Note: the PDK is modified. The flow below ran on IHP SG13G2 with a modified .lib file, in which the cells' delays, pin capacitances and power were randomly rescaled. The results are therefore not those of the original IHP SG13G2. The other PDK files (.lef, .gds, wire RC) are unchanged.

## config.mk

```make
export PLATFORM = ihp-sg13g2
export DESIGN_NAME = conv_window_addr_gen
export DESIGN_NICKNAME = d
export VERILOG_FILES = /design/src/rtl/conv_window_addr_gen.sv
export SDC_FILE = /design/constraint.sdc
export NUM_CORES = 1
export LEC_CHECK = 0
export BUFFER_PORTS_ARGS = -buffer_cell sg13g2_buf_2
export CAP_MARGIN = 20
export CORE_MARGIN = 18
export CORE_UTILIZATION = 50
export CTS_CLUSTER_DIAMETER = 50
export DETAILED_ROUTE_END_ITERATION = 8
export LIB_FILES = /design/modified/sg13g2_stdcell_typ_1p20V_25C.lib
export PLACE_DENSITY_LB_ADDON = 0.12
export SLEW_MARGIN = 10
export SYNTH_ARGS = -nofsm -noshare
export SYNTH_HDL_FRONTEND = slang
export SYNTH_SLANG_ARGS = --single-unit
```

## constraint.sdc

```tcl
create_clock -name i_clk -period 6 [get_ports i_clk]
set_input_delay 1.8 -clock i_clk [delete_from_list [all_inputs] [get_ports i_clk]]
set_output_delay 1.8 -clock i_clk [all_outputs]
set_load 0.05 [all_outputs]
```

## src/rtl/conv_window_addr_gen.sv

```systemverilog
// Sliding-window read-address generator: walks KxK taps over every output position and channel pass.
// Optional macro CONV_STALL_EN adds i_out_ready back-pressure; undefined means the generator never stalls.
module conv_window_addr_gen #(
    parameter int unsigned K       = 5,
    parameter int unsigned DIM_W   = 6,
    parameter int unsigned CH_W    = 5,
    parameter int unsigned ADDR_W  = 10,
    parameter int unsigned WADDR_W = 9,
    parameter int unsigned CLR_DLY = 4
) (
    input  logic               i_clk,
    input  logic               i_rst_n,
    input  logic               i_start,
    input  logic [DIM_W-1:0]   i_w,
    input  logic [DIM_W-1:0]   i_h,
    input  logic [CH_W-1:0]    i_c,
    input  logic [1:0]         i_stride,
`ifdef CONV_STALL_EN
    input  logic               i_out_ready,
`endif
    output logic               o_rd_en,
    output logic [ADDR_W-1:0]  o_img_addr,
    output logic [WADDR_W-1:0] o_wgt_addr,
    output logic               o_win_first,
    output logic               o_win_last,
    output logic               o_acc_clear,
    output logic               o_busy,
    output logic               o_done,
    output logic               o_cfg_err
);

    localparam int unsigned        KC_W    = (K > 1) ? $clog2(K) : 1;
    localparam logic [KC_W-1:0]    K_MAX   = KC_W'(K - 1);
    localparam logic [CLR_DLY-1:0] CLR_TOP = CLR_DLY'(1) << (CLR_DLY - 1);

    typedef enum logic [1:0] {StIdle, StLoad, StRun, StDrain} state_t;

    state_t              r_state, w_state_d;
    logic [DIM_W-1:0]    r_w, r_e_max, r_f_max;
    logic [CH_W-1:0]     r_c_max;
    logic                r_s2;
    logic [KC_W-1:0]     r_kw, r_kh, w_kw_d, w_kh_d;
    logic [DIM_W-1:0]    r_e, r_f, w_e_d, w_f_d;
    logic [CH_W-1:0]     r_c, w_c_d;
    logic                r_rd_en, r_win_first, r_win_last, r_busy, r_done, r_cfg_err;
    logic [ADDR_W-1:0]   r_img_addr, w_img_addr, w_row, w_col;
    logic [WADDR_W-1:0]  r_wgt_addr, w_wgt_addr;
    logic [CLR_DLY-1:0]  r_clr_sr, w_clr_d;
    logic                w_xfer, w_fire, w_final_clr, w_cfg_ok, w_last_tap;
    logic                w_accept, w_load, w_stop, w_done_set, w_cfg_err_d;
    logic [DIM_W-1:0]    w_wd, w_hd;

`ifdef CONV_STALL_EN
    assign w_xfer = r_rd_en && i_out_ready;
`else
    assign w_xfer = r_rd_en;
`endif

    assign w_fire      = w_xfer && r_win_last;
    assign w_clr_d     = (r_clr_sr << 1) | CLR_DLY'(w_fire);
    // Only the newest pending clear remains when just the top bit survives the shift.
    assign w_final_clr = (w_clr_d == CLR_TOP);

    assign w_cfg_ok = (i_w >= DIM_W'(K)) && (i_h >= DIM_W'(K)) && (i_c != '0) &&
                      ((i_stride == 2'd1) || (i_stride == 2'd2));
    assign w_wd     = i_w - DIM_W'(K);
    assign w_hd     = i_h - DIM_W'(K);

    assign w_last_tap = (r_kw == K_MAX) && (r_kh == K_MAX) && (r_e == r_e_max) &&
                        (r_f == r_f_max) && (r_c == r_c_max);

    always_comb begin
        w_state_d   = r_state;
        w_kw_d      = r_kw;
        w_kh_d      = r_kh;
        w_e_d       = r_e;
        w_f_d       = r_f;
        w_c_d       = r_c;
        w_accept    = 1'b0;
        w_load      = 1'b0;
        w_stop      = 1'b0;
        w_done_set  = 1'b0;
        w_cfg_err_d = 1'b0;
        unique case (r_state)
            StIdle: begin
                if (i_start) begin
                    if (w_cfg_ok) begin
                        w_accept  = 1'b1;
                        w_state_d = StLoad;
                        w_kw_d    = '0;
                        w_kh_d    = '0;
                        w_e_d     = '0;
                        w_f_d     = '0;
                        w_c_d     = '0;
                    end else begin
                        w_cfg_err_d = 1'b1;
                    end
                end
            end
            StLoad: begin
                w_load    = 1'b1;
                w_state_d = StRun;
            end
            StRun: begin
                if (w_xfer) begin
                    if (w_last_tap) begin
                        w_stop = 1'b1;
                        if (w_final_clr) begin
                            w_state_d  = StIdle;
                            w_done_set = 1'b1;
                        end else begin
                            w_state_d = StDrain;
                        end
                    end else begin
                        w_load = 1'b1;
                        w_kw_d = (r_kw == K_MAX) ? '0 : r_kw + KC_W'(1);
                        if (r_kw == K_MAX) begin
                            w_kh_d = (r_kh == K_MAX) ? '0 : r_kh + KC_W'(1);
                            if (r_kh == K_MAX) begin
                                w_e_d = (r_e == r_e_max) ? '0 : r_e + DIM_W'(1);
                                if (r_e == r_e_max) begin
                                    w_f_d = (r_f == r_f_max) ? '0 : r_f + DIM_W'(1);
                                    if (r_f == r_f_max) begin
                                        w_c_d = r_c + CH_W'(1);
                                    end
                                end
                            end
                        end
                    end
                end
            end
            StDrain: begin
                if (w_final_clr) begin
                    w_state_d  = StIdle;
                    w_done_set = 1'b1;
                end
            end
            default: w_state_d = StIdle;
        endcase
    end

    // Addresses are computed from the next counter values so they can be registered.
    assign w_row      = (ADDR_W'(w_f_d) << r_s2) + ADDR_W'(w_kh_d);
    assign w_col      = (ADDR_W'(w_e_d) << r_s2) + ADDR_W'(w_kw_d);
    assign w_img_addr = ADDR_W'(r_w) * w_row + w_col;
    assign w_wgt_addr = WADDR_W'(w_c_d) * WADDR_W'(K * K) + WADDR_W'(w_kh_d) * WADDR_W'(K) +
                        WADDR_W'(w_kw_d);

    always_ff @(posedge i_clk or negedge i_rst_n) begin
        if (!i_rst_n) begin
            r_state     <= StIdle;
            r_w         <= '0;
            r_e_max     <= '0;
            r_f_max     <= '0;
            r_c_max     <= '0;
            r_s2        <= 1'b0;
            r_kw        <= '0;
            r_kh        <= '0;
            r_e         <= '0;
            r_f         <= '0;
            r_c         <= '0;
            r_rd_en     <= 1'b0;
            r_img_addr  <= '0;
            r_wgt_addr  <= '0;
            r_win_first <= 1'b0;
            r_win_last  <= 1'b0;
            r_busy      <= 1'b0;
            r_done      <= 1'b0;
            r_cfg_err   <= 1'b0;
            r_clr_sr    <= '0;
        end else begin
            r_state   <= w_state_d;
            r_kw      <= w_kw_d;
            r_kh      <= w_kh_d;
            r_e       <= w_e_d;
            r_f       <= w_f_d;
            r_c       <= w_c_d;
            r_busy    <= (w_state_d == StRun) || (w_state_d == StDrain);
            r_cfg_err <= w_cfg_err_d;
            r_clr_sr  <= w_clr_d;
            if (w_accept) begin
                r_w     <= i_w;
                r_s2    <= (i_stride == 2'd2);
                r_e_max <= (i_stride == 2'd2) ? (w_wd >> 1) : w_wd;
                r_f_max <= (i_stride == 2'd2) ? (w_hd >> 1) : w_hd;
                r_c_max <= i_c - CH_W'(1);
                r_done  <= 1'b0;
            end else if (w_done_set) begin
                r_done <= 1'b1;
            end
            if (w_load) begin
                r_rd_en     <= 1'b1;
                r_img_addr  <= w_img_addr;
                r_wgt_addr  <= w_wgt_addr;
                r_win_first <= (w_kw_d == '0) && (w_kh_d == '0);
                r_win_last  <= (w_kw_d == K_MAX) && (w_kh_d == K_MAX);
            end else if (w_stop) begin
                r_rd_en     <= 1'b0;
                r_win_first <= 1'b0;
                r_win_last  <= 1'b0;
            end
        end
    end

    assign o_rd_en     = r_rd_en;
    assign o_img_addr  = r_img_addr;
    assign o_wgt_addr  = r_wgt_addr;
    assign o_win_first = r_win_first;
    assign o_win_last  = r_win_last;
    assign o_acc_clear = r_clr_sr[CLR_DLY-1];
    assign o_busy      = r_busy;
    assign o_done      = r_done;
    assign o_cfg_err   = r_cfg_err;

endmodule

```

## ihp-sg13g2_excerpts/config.mk

```make
# From ihp-sg13g2/config.mk (excerpt)
# A value set with ?= is a default, which the design's own settings replace.
export DONT_USE_CELLS += \
sg13g2_lgcp_1 \
sg13g2_sighold \
sg13g2_slgcp_1 \
sg13g2_dfrbp_2
export MIN_ROUTING_LAYER    ?= Metal2
export MAX_ROUTING_LAYER    ?= Metal5
```

## ihp-sg13g2_excerpts/tech.lef

```lef
# From ihp-sg13g2/lef/sg13g2_tech.lef (excerpt)
LAYER Metal1
  TYPE ROUTING ;
  DIRECTION HORIZONTAL ;
  PITCH 0.42 ;
  WIDTH 0.16 ;
END Metal1
LAYER Metal2
  TYPE ROUTING ;
  DIRECTION VERTICAL ;
  PITCH 0.48 ;
  WIDTH 0.20 ;
END Metal2
LAYER Metal3
  TYPE ROUTING ;
  DIRECTION HORIZONTAL ;
  PITCH 0.42 ;
  WIDTH 0.20 ;
END Metal3
LAYER Metal4
  TYPE ROUTING ;
  DIRECTION VERTICAL ;
  PITCH 0.48 ;
  WIDTH 0.20 ;
END Metal4
LAYER Metal5
  TYPE ROUTING ;
  DIRECTION HORIZONTAL ;
  PITCH 0.42 ;
  WIDTH 0.20 ;
END Metal5
# From ihp-sg13g2/lef/sg13g2_stdcell.lef (excerpt)
SITE CoreSite
  CLASS CORE ;
  SIZE 0.48 BY 3.78 ;
END CoreSite
```

## ihp-sg13g2_excerpts/setRC.tcl

```tcl
# From ihp-sg13g2/setRC.tcl (excerpt)
# Resistance in kohm and capacitance in pF, per um of wire. Final timing uses extracted values instead.
set_layer_rc -layer Metal2 -resistance 2.53519E-03 -capacitance 1.69121E-04
set_layer_rc -layer Metal3 -resistance 1.54329E-03 -capacitance 1.82832E-04
set_layer_rc -layer Metal4 -resistance 6.31424E-04 -capacitance 1.66454E-04
set_layer_rc -layer Metal5 -resistance 6.84051E-04 -capacitance 8.57431E-05
set_wire_rc -signal -resistance 2.07259E-03 -capacitance 1.73072E-04
set_wire_rc -clock -resistance 2.48603E-03 -capacitance 1.44812E-04
```

## ihp-sg13g2_excerpts/modified/cells.lib

```liberty
/* modified .lib: these are not the original PDK's values */
/* Excerpt of the modified library that the flow read. Cells: for some kinds of gate, the type with
   the most total area after synthesis of the first run. It also covers part of the worst setup path
   after synthesis of the first run. Some of that path's arcs have their delay table, with only the
   index points near the path's slews and loads. Of an arc's conditions, only those that set its
   delay on the path are kept. Further tables are examples, with their first few index points only.
   Other cells, attributes and tables are omitted. */
/* /design/modified/sg13g2_stdcell_typ_1p20V_25C.lib (modified) */
library (sg13g2_stdcell_typ_1p20V_25C) {
  delay_model : table_lookup;
  capacitive_load_unit (1,pf);
  leakage_power_unit : "1pW";
  time_unit : "1ns";
  voltage_unit : "1V";
  nom_voltage : 1.2;
  power_lut_template (POWER_7x7ds1) {
    variable_1 : input_transition_time;
    variable_2 : total_output_net_capacitance;
  }
  lu_table_template (TIMING_DELAY_7x7ds1) {
    variable_1 : input_net_transition;
    variable_2 : total_output_net_capacitance;
  }
  power_lut_template (passive_POWER_7x1ds1) {
    variable_1 : input_transition_time;
  }
  cell (sg13g2_a21oi_1) {
    area : 9.072;
    cell_leakage_power : 269.021;
    pin (Y) {
      direction : "output";
      function : "!((A1*A2)+B1)";
    }
    pin (A1) {
      direction : "input";
      capacitance : 0.00328517;
    }
    pin (A2) {
      direction : "input";
      capacitance : 0.00332394;
    }
    pin (B1) {
      direction : "input";
      capacitance : 0.00313734;
    }
  }
  cell (sg13g2_a22oi_1) {
    area : 10.8486;
    pin (Y) {
      direction : "output";
      function : "!((A1*A2)+(B1*B2))";
      timing () {
        related_pin : "B2";
        timing_sense : negative_unate;
        timing_type : combinational;
        when : "(A1 * !A2)";
        cell_rise (TIMING_DELAY_7x7ds1) {
          index_1 ("0.0186, 0.0966");
          index_2 ("0.001, 0.0234, 0.039");
          values ( \
            "0.0713601, 0.264686, 0.396153", \
            "0.112009, 0.316313, 0.44829" \
          );
        }
      }
    }
    pin (A1) {
      direction : "input";
      capacitance : 0.00338293;
    }
    pin (A2) {
      direction : "input";
      capacitance : 0.0033743;
    }
    pin (B1) {
      direction : "input";
      capacitance : 0.00331128;
    }
    pin (B2) {
      direction : "input";
      capacitance : 0.00328678;
    }
  }
  cell (sg13g2_and2_1) {
    area : 9.072;
    cell_leakage_power : 342.649;
    pin (X) {
      direction : "output";
      function : "(A*B)";
    }
    pin (A) {
      direction : "input";
      capacitance : 0.00259341;
    }
    pin (B) {
      direction : "input";
      capacitance : 0.00258684;
    }
  }
  cell (sg13g2_and4_1) {
    area : 14.5152;
    pin (X) {
      direction : "output";
      function : "(A*B*C*D)";
      timing () {
        related_pin : "B";
        timing_sense : positive_unate;
        timing_type : combinational;
        cell_fall (TIMING_DELAY_7x7ds1) {
          index_1 ("0.0186, 0.0966, 0.174");
          index_2 ("0.001, 0.0234, 0.039");
          values ( \
            "0.0835227, 0.153312, 0.195603", \
            "0.128903, 0.199927, 0.242451", \
            "0.159057, 0.232143, 0.274747" \
          );
        }
      }
    }
    pin (A) {
      direction : "input";
      capacitance : 0.00241717;
    }
    pin (B) {
      direction : "input";
      capacitance : 0.00254571;
    }
    pin (C) {
      direction : "input";
      capacitance : 0.00254101;
    }
    pin (D) {
      direction : "input";
      capacitance : 0.00254913;
    }
  }
  cell (sg13g2_buf_1) {
    area : 7.2576;
    cell_leakage_power : 166.579;
    pin (X) {
      direction : "output";
      function : "A";
      timing () {
        related_pin : "A";
        timing_sense : positive_unate;
        timing_type : combinational;
        cell_fall (TIMING_DELAY_7x7ds1) {
          index_1 ("0.0186, 0.0966, 0.174");
          index_2 ("0.001, 0.0234, 0.039, 0.0648");
          values ( \
            "0.0837903, 0.171547, 0.227011, 0.318267", \
            "0.135915, 0.225996, 0.281565, 0.372895", \
            "0.167619, 0.259908, 0.31565, 0.407223" \
          );
        }
      }
    }
    pin (A) {
      direction : "input";
      capacitance : 0.00307821;
    }
  }
  cell (sg13g2_dfrbpq_1) {
    area : 48.9888;
    cell_leakage_power : 673.881;
    pin (Q) {
      direction : "output";
      function : "IQ";
      timing () {
        related_pin : "CLK";
        timing_sense : non_unate;
        timing_type : rising_edge;
        cell_rise (TIMING_DELAY_7x7ds1) {
          index_1 ("0.0186, 0.0966");
          index_2 ("0.001, 0.0234, 0.039");
          values ( \
            "0.236031, 0.33455, 0.399957", \
            "0.292763, 0.39215, 0.457732" \
          );
        }
      }
    }
    pin (CLK) {
      direction : "input";
      capacitance : 0.00299125;
      internal_power () {
        rise_power (passive_POWER_7x1ds1) {
          index_1 ("0.0186, 0.0966");
          values ( \
            "0.0086165, 0.00831519" \
          );
        }
      }
    }
    pin (D) {
      direction : "input";
      capacitance : 0.00153319;
    }
    pin (RESET_B) {
      direction : "input";
      capacitance : 0.00549359;
    }
    ff (IQ,IQN) {
      clear : "RESET_B'";
      clocked_on : "CLK";
      next_state : "D";
    }
  }
  cell (sg13g2_inv_1) {
    area : 5.4432;
    cell_leakage_power : 86.3144;
    pin (Y) {
      direction : "output";
      function : "!(A)";
      timing () {
        related_pin : "A";
        timing_sense : negative_unate;
        timing_type : combinational;
        cell_rise (TIMING_DELAY_7x7ds1) {
          index_1 ("0.0186, 0.0966");
          index_2 ("0.001, 0.0234");
          values ( \
            "0.0205647, 0.0848969", \
            "0.0398334, 0.127379" \
          );
        }
      }
    }
    pin (A) {
      direction : "input";
      capacitance : 0.00286745;
    }
  }
  cell (sg13g2_mux2_1) {
    area : 18.144;
    cell_leakage_power : 364.582;
    pin (X) {
      direction : "output";
      function : "(!S*A0)+(S*A1)";
      timing () {
        related_pin : "A0";
        timing_sense : positive_unate;
        timing_type : combinational;
        cell_rise (TIMING_DELAY_7x7ds1) {
          index_1 ("0.0186, 0.0966");
          index_2 ("0.001, 0.0234");
          values ( \
            "0.0909821, 0.172309", \
            "0.13188, 0.213591" \
          );
        }
      }
    }
    pin (A0) {
      direction : "input";
      capacitance : 0.00269713;
    }
    pin (A1) {
      direction : "input";
      capacitance : 0.00279807;
    }
    pin (S) {
      direction : "input";
      capacitance : 0.0048988;
    }
  }
  cell (sg13g2_nand2_1) {
    area : 7.2576;
    cell_leakage_power : 197.427;
    pin (Y) {
      direction : "output";
      function : "!(A*B)";
    }
    pin (A) {
      direction : "input";
      capacitance : 0.00285707;
    }
    pin (B) {
      direction : "input";
      capacitance : 0.00294834;
    }
  }
  cell (sg13g2_nand2b_1) {
    area : 9.072;
    pin (Y) {
      direction : "output";
      function : "!(!A_N*B)";
      timing () {
        related_pin : "A_N";
        timing_sense : positive_unate;
        timing_type : combinational;
        cell_fall (TIMING_DELAY_7x7ds1) {
          index_1 ("0.0186, 0.0966");
          index_2 ("0.001, 0.0234");
          values ( \
            "0.0783129, 0.198357", \
            "0.118573, 0.239359" \
          );
        }
      }
    }
    pin (A_N) {
      direction : "input";
      capacitance : 0.00221976;
    }
    pin (B) {
      direction : "input";
      capacitance : 0.00299512;
    }
  }
  cell (sg13g2_nor2_1) {
    area : 7.2576;
    cell_leakage_power : 223.893;
    pin (Y) {
      direction : "output";
      function : "!(A+B)";
      timing () {
        related_pin : "B";
        timing_sense : negative_unate;
        timing_type : combinational;
        cell_rise (TIMING_DELAY_7x7ds1) {
          index_1 ("0.0186, 0.0966, 0.174");
          index_2 ("0.001, 0.0234");
          values ( \
            "0.0333171, 0.157811", \
            "0.0548192, 0.190997", \
            "0.0664337, 0.222262" \
          );
        }
      }
    }
    pin (A) {
      direction : "input";
      capacitance : 0.00386166;
    }
    pin (B) {
      direction : "input";
      capacitance : 0.00370721;
    }
  }
  cell (sg13g2_o21ai_1) {
    area : 9.072;
    cell_leakage_power : 211.489;
    pin (Y) {
      direction : "output";
      function : "!((A1+A2)*B1)";
      timing () {
        related_pin : "A1";
        timing_sense : negative_unate;
        timing_type : combinational;
        cell_fall (TIMING_DELAY_7x7ds1) {
          index_1 ("0.0966, 0.174, 0.3294");
          index_2 ("0.001, 0.0234, 0.039");
          values ( \
            "0.0636946, 0.153603, 0.210309", \
            "0.0782008, 0.179479, 0.238426", \
            "0.0969789, 0.221458, 0.287057" \
          );
        }
      }
      internal_power () {
        related_pin : "B1";
        rise_power (POWER_7x7ds1) {
          index_1 ("0.0186, 0.0966, 0.174");
          index_2 ("0.001, 0.0234, 0.039");
          values ( \
            "0.00170888, 0.00222709, 0.0022194", \
            "0.00155412, 0.00198893, 0.00202825", \
            "0.00170374, 0.00184296, 0.00198055" \
          );
        }
      }
    }
    pin (A1) {
      direction : "input";
      capacitance : 0.00488875;
    }
    pin (A2) {
      direction : "input";
      capacitance : 0.00484387;
    }
    pin (B1) {
      direction : "input";
      capacitance : 0.00465396;
    }
  }
  cell (sg13g2_or2_1) {
    area : 9.072;
    cell_leakage_power : 158.555;
    pin (X) {
      direction : "output";
      function : "(A+B)";
    }
    pin (A) {
      direction : "input";
      capacitance : 0.00283906;
    }
    pin (B) {
      direction : "input";
      capacitance : 0.00264169;
    }
  }
  cell (sg13g2_or4_1) {
    area : 14.5152;
    pin (X) {
      direction : "output";
      function : "(A+B+C+D)";
      timing () {
        related_pin : "B";
        timing_sense : positive_unate;
        timing_type : combinational;
        cell_fall (TIMING_DELAY_7x7ds1) {
          index_1 ("0.0966, 0.174");
          index_2 ("0.001, 0.0234, 0.039");
          values ( \
            "0.207851, 0.294941, 0.336359", \
            "0.227657, 0.315357, 0.35701" \
          );
        }
      }
    }
    pin (A) {
      direction : "input";
      capacitance : 0.00297603;
    }
    pin (B) {
      direction : "input";
      capacitance : 0.00287172;
    }
    pin (C) {
      direction : "input";
      capacitance : 0.00283405;
    }
    pin (D) {
      direction : "input";
      capacitance : 0.00273963;
    }
  }
  cell (sg13g2_xnor2_1) {
    area : 14.5152;
    cell_leakage_power : 284.36;
    pin (Y) {
      direction : "output";
      function : "!(A^B)";
      internal_power () {
        related_pin : "B";
        rise_power (POWER_7x7ds1) {
          index_1 ("0.0186, 0.0966");
          index_2 ("0.001, 0.0234");
          values ( \
            "0.00739783, 0.00736709", \
            "0.00708425, 0.00723086" \
          );
        }
      }
    }
    pin (A) {
      direction : "input";
      capacitance : 0.00697102;
    }
    pin (B) {
      direction : "input";
      capacitance : 0.0063095;
    }
  }
  cell (sg13g2_xor2_1) {
    area : 14.5152;
    pin (X) {
      direction : "output";
      function : "(A^B)";
      timing () {
        related_pin : "B";
        timing_sense : positive_unate;
        timing_type : combinational;
        when : "!A";
        cell_rise (TIMING_DELAY_7x7ds1) {
          index_1 ("0.0186, 0.0966, 0.174");
          index_2 ("0.001, 0.0234");
          values ( \
            "0.0800989, 0.217581", \
            "0.113608, 0.253415", \
            "0.136391, 0.276278" \
          );
        }
      }
    }
    pin (A) {
      direction : "input";
      capacitance : 0.00712413;
    }
    pin (B) {
      direction : "input";
      capacitance : 0.00636816;
    }
  }
}
```

(results with the modified .lib)
Use of the excerpt's cells after synthesis of the first run --
Cells by type:
- dfrbpq_1 | number 77, area 3772.1 sq um
- xnor2_1 | number 73, area 1059.6 sq um
- o21ai_1 | number 105, area 952.6 sq um
- nand2_1 | number 131, area 950.7 sq um
- nor2_1 | number 102, area 740.3 sq um
- a21oi_1 | number 78, area 707.6 sq um
- xor2_1 | number 43, area 624.2 sq um
- mux2_1 | number 23, area 417.3 sq um
- buf_1 | number 51, area 370.1 sq um
- a22oi_1 | number 30, area 325.5 sq um
- and2_1 | number 32, area 290.3 sq um
- inv_1 | number 49, area 266.7 sq um
- nand2b_1 | number 28, area 254.0 sq um
- and4_1 | number 12, area 174.2 sq um
- or2_1 | number 15, area 136.1 sq um
- or4_1 | number 6, area 87.1 sq um
- other types (19) | number 276, area 3097.2 sq um
- total | number 1131, area 14225.6 sq um

Cell delays on the worst setup path before layout of the first run --
OpenSTA, ideal clock, no wires.
Start of the path: path kind input to register, input arrival 1.8000 ns
Arcs:
- nand2b_1 | arc A_N->Y, edges fall->fall, slew at the input 0.0000 ns, fanout 1, output load 0.0030 pF, arc delay 0.0796 ns
- buf_1 | arc A->X, edges fall->fall, slew at the input 0.0414 ns, fanout 8, output load 0.0278 pF, arc delay 0.2029 ns
- a221oi_1 | arc B1->Y, edges fall->rise, slew at the input 0.1477 ns, fanout 1, output load 0.0034 pF, arc delay 0.2293 ns
- a21oi_1 | arc A2->Y, edges rise->fall, slew at the input 0.1646 ns, fanout 2, output load 0.0068 pF, arc delay 0.1738 ns
- buf_2 | arc A->X, edges fall->fall, slew at the input 0.1306 ns, fanout 10, output load 0.0356 pF, arc delay 0.2478 ns
- nor2_1 | arc B->Y, edges fall->rise, slew at the input 0.1079 ns, fanout 2, output load 0.0101 pF, arc delay 0.1129 ns
- a21oi_2 | arc A2->Y, edges rise->fall, slew at the input 0.1062 ns, fanout 3, output load 0.0082 pF, arc delay 0.1283 ns
- a22oi_1 | arc B2->Y, edges fall->rise, slew at the input 0.0938 ns, fanout 1, output load 0.0052 pF, arc delay 0.1492 ns
- buf_4 | arc A->X, edges rise->rise, slew at the input 0.1265 ns, fanout 6, output load 0.0226 pF, arc delay 0.2259 ns
- buf_2 | arc A->X, edges rise->rise, slew at the input 0.0698 ns, fanout 10, output load 0.0319 pF, arc delay 0.2042 ns
- a21o_1 | arc A2->X, edges rise->rise, slew at the input 0.1208 ns, fanout 2, output load 0.0098 pF, arc delay 0.2242 ns
- nand3_1 | arc C->Y, edges rise->fall, slew at the input 0.0811 ns, fanout 1, output load 0.0035 pF, arc delay 0.1167 ns
- buf_2 | arc A->X, edges fall->fall, slew at the input 0.0914 ns, fanout 6, output load 0.0167 pF, arc delay 0.1850 ns
- nand3_1 | arc C->Y, edges fall->rise, slew at the input 0.0641 ns, fanout 2, output load 0.0118 pF, arc delay 0.1050 ns
- xnor2_1 | arc A->Y, edges rise->rise, slew at the input 0.1077 ns, fanout 3, output load 0.0139 pF, arc delay 0.1756 ns
- xor2_1 | arc A->X, edges rise->rise, slew at the input 0.1660 ns, fanout 2, output load 0.0128 pF, arc delay 0.2150 ns
- xor2_1 | arc B->X, edges rise->rise, slew at the input 0.1519 ns, fanout 4, output load 0.0161 pF, arc delay 0.2243 ns
- xnor2_1 | arc A->Y, edges rise->rise, slew at the input 0.1837 ns, fanout 4, output load 0.0124 pF, arc delay 0.1886 ns
- a21o_2 | arc B1->X, edges rise->rise, slew at the input 0.1540 ns, fanout 3, output load 0.0098 pF, arc delay 0.1824 ns
- a21oi_1 | arc A2->Y, edges rise->fall, slew at the input 0.0590 ns, fanout 1, output load 0.0032 pF, arc delay 0.1000 ns
- a221oi_1 | arc A2->Y, edges fall->rise, slew at the input 0.0777 ns, fanout 2, output load 0.0122 pF, arc delay 0.3536 ns
- o21ai_1 | arc A1->Y, edges rise->fall, slew at the input 0.3231 ns, fanout 3, output load 0.0120 pF, arc delay 0.1569 ns
- or4_1 | arc B->X, edges fall->fall, slew at the input 0.1082 ns, fanout 1, output load 0.0025 pF, arc delay 0.2167 ns
- and4_1 | arc B->X, edges fall->fall, slew at the input 0.0410 ns, fanout 1, output load 0.0015 pF, arc delay 0.0983 ns
End of the path: arrival 6.0961 ns, data required time 5.8184 ns, setup slack -0.2777 ns

(results with the modified .lib)
==> qor.txt, run 1 <==
Outcome: finished, violations left
Failing checks: fanout limit
Layout Nets: 1398
Largest stage delay, worst path: 350 ps
Clock Latency Late Sink: 600 ps
RSZ-0062 raised after global routing: yes
Syn Inst Count: 1131
R2r startpoint: r_f[2]
Most used flip-flop cell after synthesis: dfrbpq_1
Slowest cell on crit path: a221oi_1
DRT Pass-1 Iters: 5
Pre-CTS setup slack: -707 ps
Worst Hold Class: reg -> reg
PnR worst setup slack: 23.6 ps
Min cycle time layout: 5980 ps
Synthesis-to-finish area growth: 19.0%
Worst Tran Pin Value: 468 ps
Commonest cells in the synthesized netlist: 131 x nand2_1, 105 x o21ai_1, 102 x nor2_1
Vias in the first global route: 8349
Avg Cell Area, Syn: 12.6 um2
Area leader, netlist: dfrbpq_1
Largest delay share family, worst path: compound AO/OA/AOI/OAI gates
End of the worst hold path: r_clr_sr[2]
Synthesized area: 14200 um2
Final Wtd Congestion: 0.510
Critical Path RT: 6420 ps
Seq/Total Area, Yosys: 0.265
Slew Viols, Final: 0
Row Count: 44
LEAKAGE: 1780 nW
Global-route usage over all layers: 0.102
Critical path buffers and inverters: 4
Max Buffers Root-to-Sink: 2
Die ar.: 41900 um2
Critical path startpoint category: input port
Share of the synthesized area in the top cell type: 0.265
Hold_sp: r_clr_sr[1]
Tapcells: 0
Core area: 27900 um2
Initial antenna violation count: 0
Max-fanout violation count: 1
Ys Warns: 1
Die height: 205 um
# setup viols final: 0
Hold Slack: 322 ps
Setup clock skew after layout: 16.2 ps
Mapped Nets: 1153
Reg2Reg Capture Point: o_img_addr[7]
Pin count of the biggest net entering global routing: 17
DR iter-0 viols: 422
Fmax: 0.167 GHz
Arrival @ worst endpoint: 6400 ps
CTS clk-pin slew, worst paths: 60 ps
TritonCTS Buffers: 17
Initial core utilization: 0.509
Worst R2R Path Depth: 20
Total wire length: 31.7 mm
DR DRC count: 0
Critical path type: in -> reg
Power density over cell area: 70.5 nW/um2
CTS tree: built
Setup TNS: 0 ps
Synth area leaders: dfrbpq_1 27%, xnor2_1 7.4%, o21ai_1 6.7%
Hold depth: 0
R2r setup slk: 440 ps
I/O Pins: 48
CTS Root Cell: buf_8
Die width: 205 um
Cell mode on critical path: a22oi_1
CP Max Fanout: 8
#FFs+latches synth: 77
Fraction of layout cells with a size suffix above 1: 0.0915
Period Utilization, post-route: 0.996
Crit path capture type: flop
Via Count: 8612
Synth cell types: 35
Total of max-cap violations: 0
HPWL after DPL: 25.5 mm
Worst slew margin: 0.814
Routed wire length per instance: 23.0 um
Via density: 6.25
Cell with the most instances after synthesis: nand2_1
Clock sink count: 77
Final antenna-violating net count: 0
First-pass GRT wire length: 50.8 mm
Antenna cells: 0
GRT overflow: 0
Buffers on Ports: 47
Worst IR Drop VDD: 4.23 mV
CTS H-tree depth: 4
Crit path cell chain: buf_16 -> nor4_2 -> a22oi_1 -> and3_1 -> a221oi_1 -> a21o_2 -> a22oi_1 -> buf_2 -> o21ai_1 -> a21o_1 -> buf_1 -> nand3_1 -> xnor2_1 -> xnor2_1 -> a22oi_1 -> a21o_2 -> a21oi_2 -> a221oi_1 -> buf_1 -> xor2_1 -> mux2_1
Fill count: 1606
Final number of hold-violating endpoints: 0
[stage by stage]
| stage | power [W] | instance area [um2] | utilization | instances |
|---|---|---|---|---|
| floorplan | 0.000673 | 14300 | - | 1131 |
| global placement | 0.000725 | 15800 | 0.564 | 1337 |
| detailed placement | 0.000728 | 15800 | 0.564 | 1337 |
| CTS | 0.00120 | 16500 | 0.592 | 1359 |
| global route | 0.00124 | 16900 | 0.606 | 1377 |
| finish | 0.00119 | 16900 | 0.606 | 1377 |
[layer usage]
metal   vias up  routed length, um  global-route usage
Metal2     3902              15900               0.244
Metal4        7               1070             0.00298
Metal3      209              14700               0.170
Metal1     4494                  -                   -
Metal5        -                 58                   0
[how the worst max path moves through the flow]
stage	start	end	slack, ps	cells after the start
6_report	i_c[3]	o_img_addr[7]	20	21
5_1_grt	i_c[3]	o_img_addr[9]	-250	21
3_3_place_gp	i_c[0]	o_img_addr[7]	-630	24
2_1_floorplan	i_h[1]	o_img_addr[9]	-100	23
4_1_cts	i_stride[0]	o_img_addr[7]	40	24
3_5_place_dp	i_c[0]	o_img_addr[9]	-710	22
[where the power goes]
| part | switching [W] | internal [W] |
|---|---|---|
| registers | 0.00000827 | 0.000538 |
| logic | 0.000118 | 0.0000602 |
| clock network | 0.000201 | 0.000267 |
| total | 0.000327 | 0.000865 |
[kinds of logic after synthesis]
family          after synthesis  synth area share
xor+xnor                    116             0.118
mux                          23            0.0293
simple gates                506             0.316
flops                        77             0.265
buf+inv                     129            0.0679
compound gates              280             0.204
[sequential cells by signal (all words and copies together), names as in the netlist]
name         flops
o_img_addr      10
o_wgt_addr       9
r_e              6
r_e_max          6
r_f              6
r_f_max          6
r_w              6
r_c              5
r_c_max          5
r_clr_sr         4
r_kh             3
r_kw             3
o_busy           1
o_cfg_err        1
o_done           1
o_rd_en          1
o_win_first      1
o_win_last       1
r_s2             1
r_state          1
[final cells by class]
| type | count | area [um2] | area share |
|---|---|---|---|
| flip-flops and latches | 77 | 3770 | 0.223 |
| multi-input cells | 925 | 9630 | 0.569 |
| inverters | 50 | 274 | 0.0162 |
| clock buffers | 20 | 771 | 0.0456 |
| repair buffers | 305 | 2470 | 0.146 |
[repair_timing]
action / in CTS / in global routing
setup buffers: 2 / 18
setup endpoints to repair: 2 / 7
resized for setup: 1 / 37
hold buffers: 0 / 0
pin swaps: 5 / 53
[placed cells by master, fill, tap and decap left out, drive strengths merged, types with 29 or more instances in the layout]
cell / count
buf: 325
nand2: 131
o21ai: 105
nor2: 102
a21oi: 80
dfrbpq: 77
xnor2: 73
nand3: 63
inv: 50
xor2: 43
a21o: 36
nor3: 33
and2: 32
a22oi: 30
a221oi: 29
nand2b: 29
Note: power is estimated with default switching activity, not from simulation.
==> run 2, diff against run 1 <==
--- a/config.mk
+++ b/config.mk
@@ -7,8 +7,10 @@
 export LEC_CHECK = 0
 export BUFFER_PORTS_ARGS = -buffer_cell sg13g2_buf_2
 export CAP_MARGIN = 20
+export CELL_PAD_IN_SITES_DETAIL_PLACEMENT = 1
+export CELL_PAD_IN_SITES_GLOBAL_PLACEMENT = 2
 export CORE_MARGIN = 18
-export CORE_UTILIZATION = 50
+export CORE_UTILIZATION = 36
 export CTS_CLUSTER_DIAMETER = 50
 export DETAILED_ROUTE_END_ITERATION = 8
 export LIB_FILES = /design/modified/sg13g2_stdcell_typ_1p20V_25C.lib
(results with the modified .lib)
==> run 2 against run 1 <==
Against the previous run:
- clock skew grew 1.3 ps
- sequential share of layout area shrank 0.88 points
- cell count grew 4.8%
- the run ends with fanout limit, setup timing unresolved
- die area grew 32%
- critical path depth grew 5
- utilization shrank 15 points
- total power grew 0.86%
- critical path type unchanged
- register-to-register slack lost 110 ps
- wire length grew 21%
- highest routed layer unchanged
==> qor.txt, run 2 (same netlist as run 1, synthesis figures left out) <==
Critical path buffers and inverters: 8
Via density: 6.14
CTS H-tree depth: 4
Core area: 39000 um2
Top layer in use: Metal5
CTS clk-pin slew, worst paths: 60 ps
Pre-CTS setup slack: -1050 ps
Critical Path RT: 6420 ps
Layout Nets: 1464
Final number of hold-violating endpoints: 0
Most frequent cells in the layout: 287 x buf_1, 127 x nand2_1, 105 x o21ai_1, 97 x nor2_1, 77 x dfrbpq_1
Worst IR Drop VDD: 1.94 mV
Buffers on Ports: 47
Post-layout util: 0.452
Crit path capture type: flop
Worst slew margin: 0.646
DR WL Metal3: 17.6 mm
Largest delay share family, worst path: buffers and inverters
Power density over cell area: 68.3 nW/um2
Final instance area: 17600 um2
Synthesis-to-finish area growth: 23.9%
DR DRC count: 0
Fraction of layout cells with a size suffix above 1: 0.103
Total wire length: 38.4 mm
Global-route usage over all layers: 0.0931
Initial core utilization: 0.365
Hold_sp: r_clr_sr[2]
Final Wtd Congestion: 0.481
Via Count: 8854
Slew Viols, Final: 0
I/O Pins: 48
Die ar.: 55100 um2
Die width: 235 um
Antenna cells: 0
Worst R2R Path Depth: 25
Max-fanout violation count: 1
Slowest cell on crit path: and4_2
Pin count of the biggest net entering global routing: 17
Outcome: finished, violations left
CTS Hold Bufs: 0
First-pass GRT wire length: 60.7 mm
Max Buffers Root-to-Sink: 2
Final antenna-violating net count: 0
CTS Root Cell: buf_8
Period Utilization, post-route: 1.05
WL Metal2: 20.2 mm
HPWL after DPL: 30.5 mm
RSZ-0062 raised after global routing: yes
Initial antenna violation count: 0
PnR worst setup slack: -271 ps
Critical path type: in -> reg
Largest stage delay, worst path: 340 ps
Clock sink count: 77
Placed Area: 16100 um2
# setup viols final: 4
Failing checks: fanout limit, setup timing
Max reg flops: 10
CP Capture Point: o_img_addr[7]
Crit path depth: 26
CP Max Fanout: 6
Reg2Reg Capture Point: o_img_addr[7]
Tapcells: 0
Vias in the first global route: 9291
Routed wire length per instance: 26.6 um
Clock Latency Late Sink: 600 ps
Worst Hold Class: reg -> reg
Power, Total: 0.00120 W
Die height: 235 um
Worst Tran Pin Value: 888 ps
Fmax: 0.159 GHz
R2r startpoint: r_kh[2]
TritonCTS Buffers: 17
R2r setup slk: 330 ps
Setup clock skew after layout: 17.5 ps
DR iter-0 viols: 360
Critical path startpoint category: input port
Routed Metal4 length: 656 um
Arrival @ worst endpoint: 6690 ps
GRT overflow: 0
Row Count: 52
Crit path from: i_stride[0]
Total of max-cap violations: 0
DRT Pass-1 Iters: 5
Commonest non-fill, non-tap cell in the layout: buf_1
Min cycle time layout: 6270 ps
CTS tree: built
LEAKAGE: 3060 nW
Fill count: 2956
## run 2: cell types whose count changed in the layout (fill, tap and decap cells not counted), moves of 2 or more
| cell | before | now |
|---|---|---|
| nor2_2 | 3 | 5 |
| buf_8 | 7 | 9 |
| buf_2 | 61 | 69 |
| nor2_1 | 99 | 97 |
| buf_1 | 238 | 287 |
| buf_4 | 2 | 6 |
| buf_16 | 17 | 20 |
## run 2: metrics by stage
stage / hold slack, ps / instances / TNS, ps
3_5_place_dp: 310 / 1377 / -6420
2_1_floorplan: 294 / 1131 / -127
3_3_place_gp: 299 / 1377 / -5550
4_1_cts: 329 / 1445 / -976
6_report: 329 / 1443 / -882
5_1_grt: 336 / 1443 / -2580
## run 2: worst min path at each step
stage	cells past startpoint	end	slack, ps
2_1_floorplan	0	r_clr_sr[2]	290
3_3_place_gp	0	r_clr_sr[2]	300
3_5_place_dp	0	r_clr_sr[3]	310
4_1_cts	0	r_clr_sr[3]	330
5_1_grt	0	r_clr_sr[3]	340
6_report	0	r_clr_sr[3]	330
## run 2: layer usage
metal / up-vias / track usage
Metal5: - / 0
Metal4: 2 / 0.000872
Metal3: 120 / 0.156
Metal2: 4105 / 0.223
Metal1: 4627 / -
## run 2: worst register-to-register path: cells and delay by family, from the launching register on
| family | cells | stage delay, ps |
|---|---|---|
| buf+inv | 7 | 1640 |
| compound gates | 8 | 1670 |
| simple gates | 7 | 1320 |
| flops | 1 | 440 |
| mux | 1 | 120 |
| xor+xnor | 2 | 320 |
## run 2: cell type report
type / count / area (um2) / area share
multi-input combinational: 925 / 9660 / 0.548
sequential: 77 / 3770 / 0.214
timing repair buffer: 371 / 3140 / 0.178
clock buffer: 20 / 771 / 0.0438
inverter: 50 / 274 / 0.0155
## run 2: repair_timing
item,in CTS,in global routing
resized for setup,24,39
endpoints found under the setup margin,5,13
pin swaps,29,42
setup buffers,48,19
## run 2: power breakdown
| group | switching (W) | total [W] | internal (W) |
|---|---|---|---|
| Sequential | 0.00000776 | 0.000546 | 0.000538 |
| Clock | 0.000209 | 0.000478 | 0.000267 |
| Combinational | 0.000119 | 0.000180 | 0.0000608 |
| Total | 0.000336 | 0.00120 | 0.000865 |
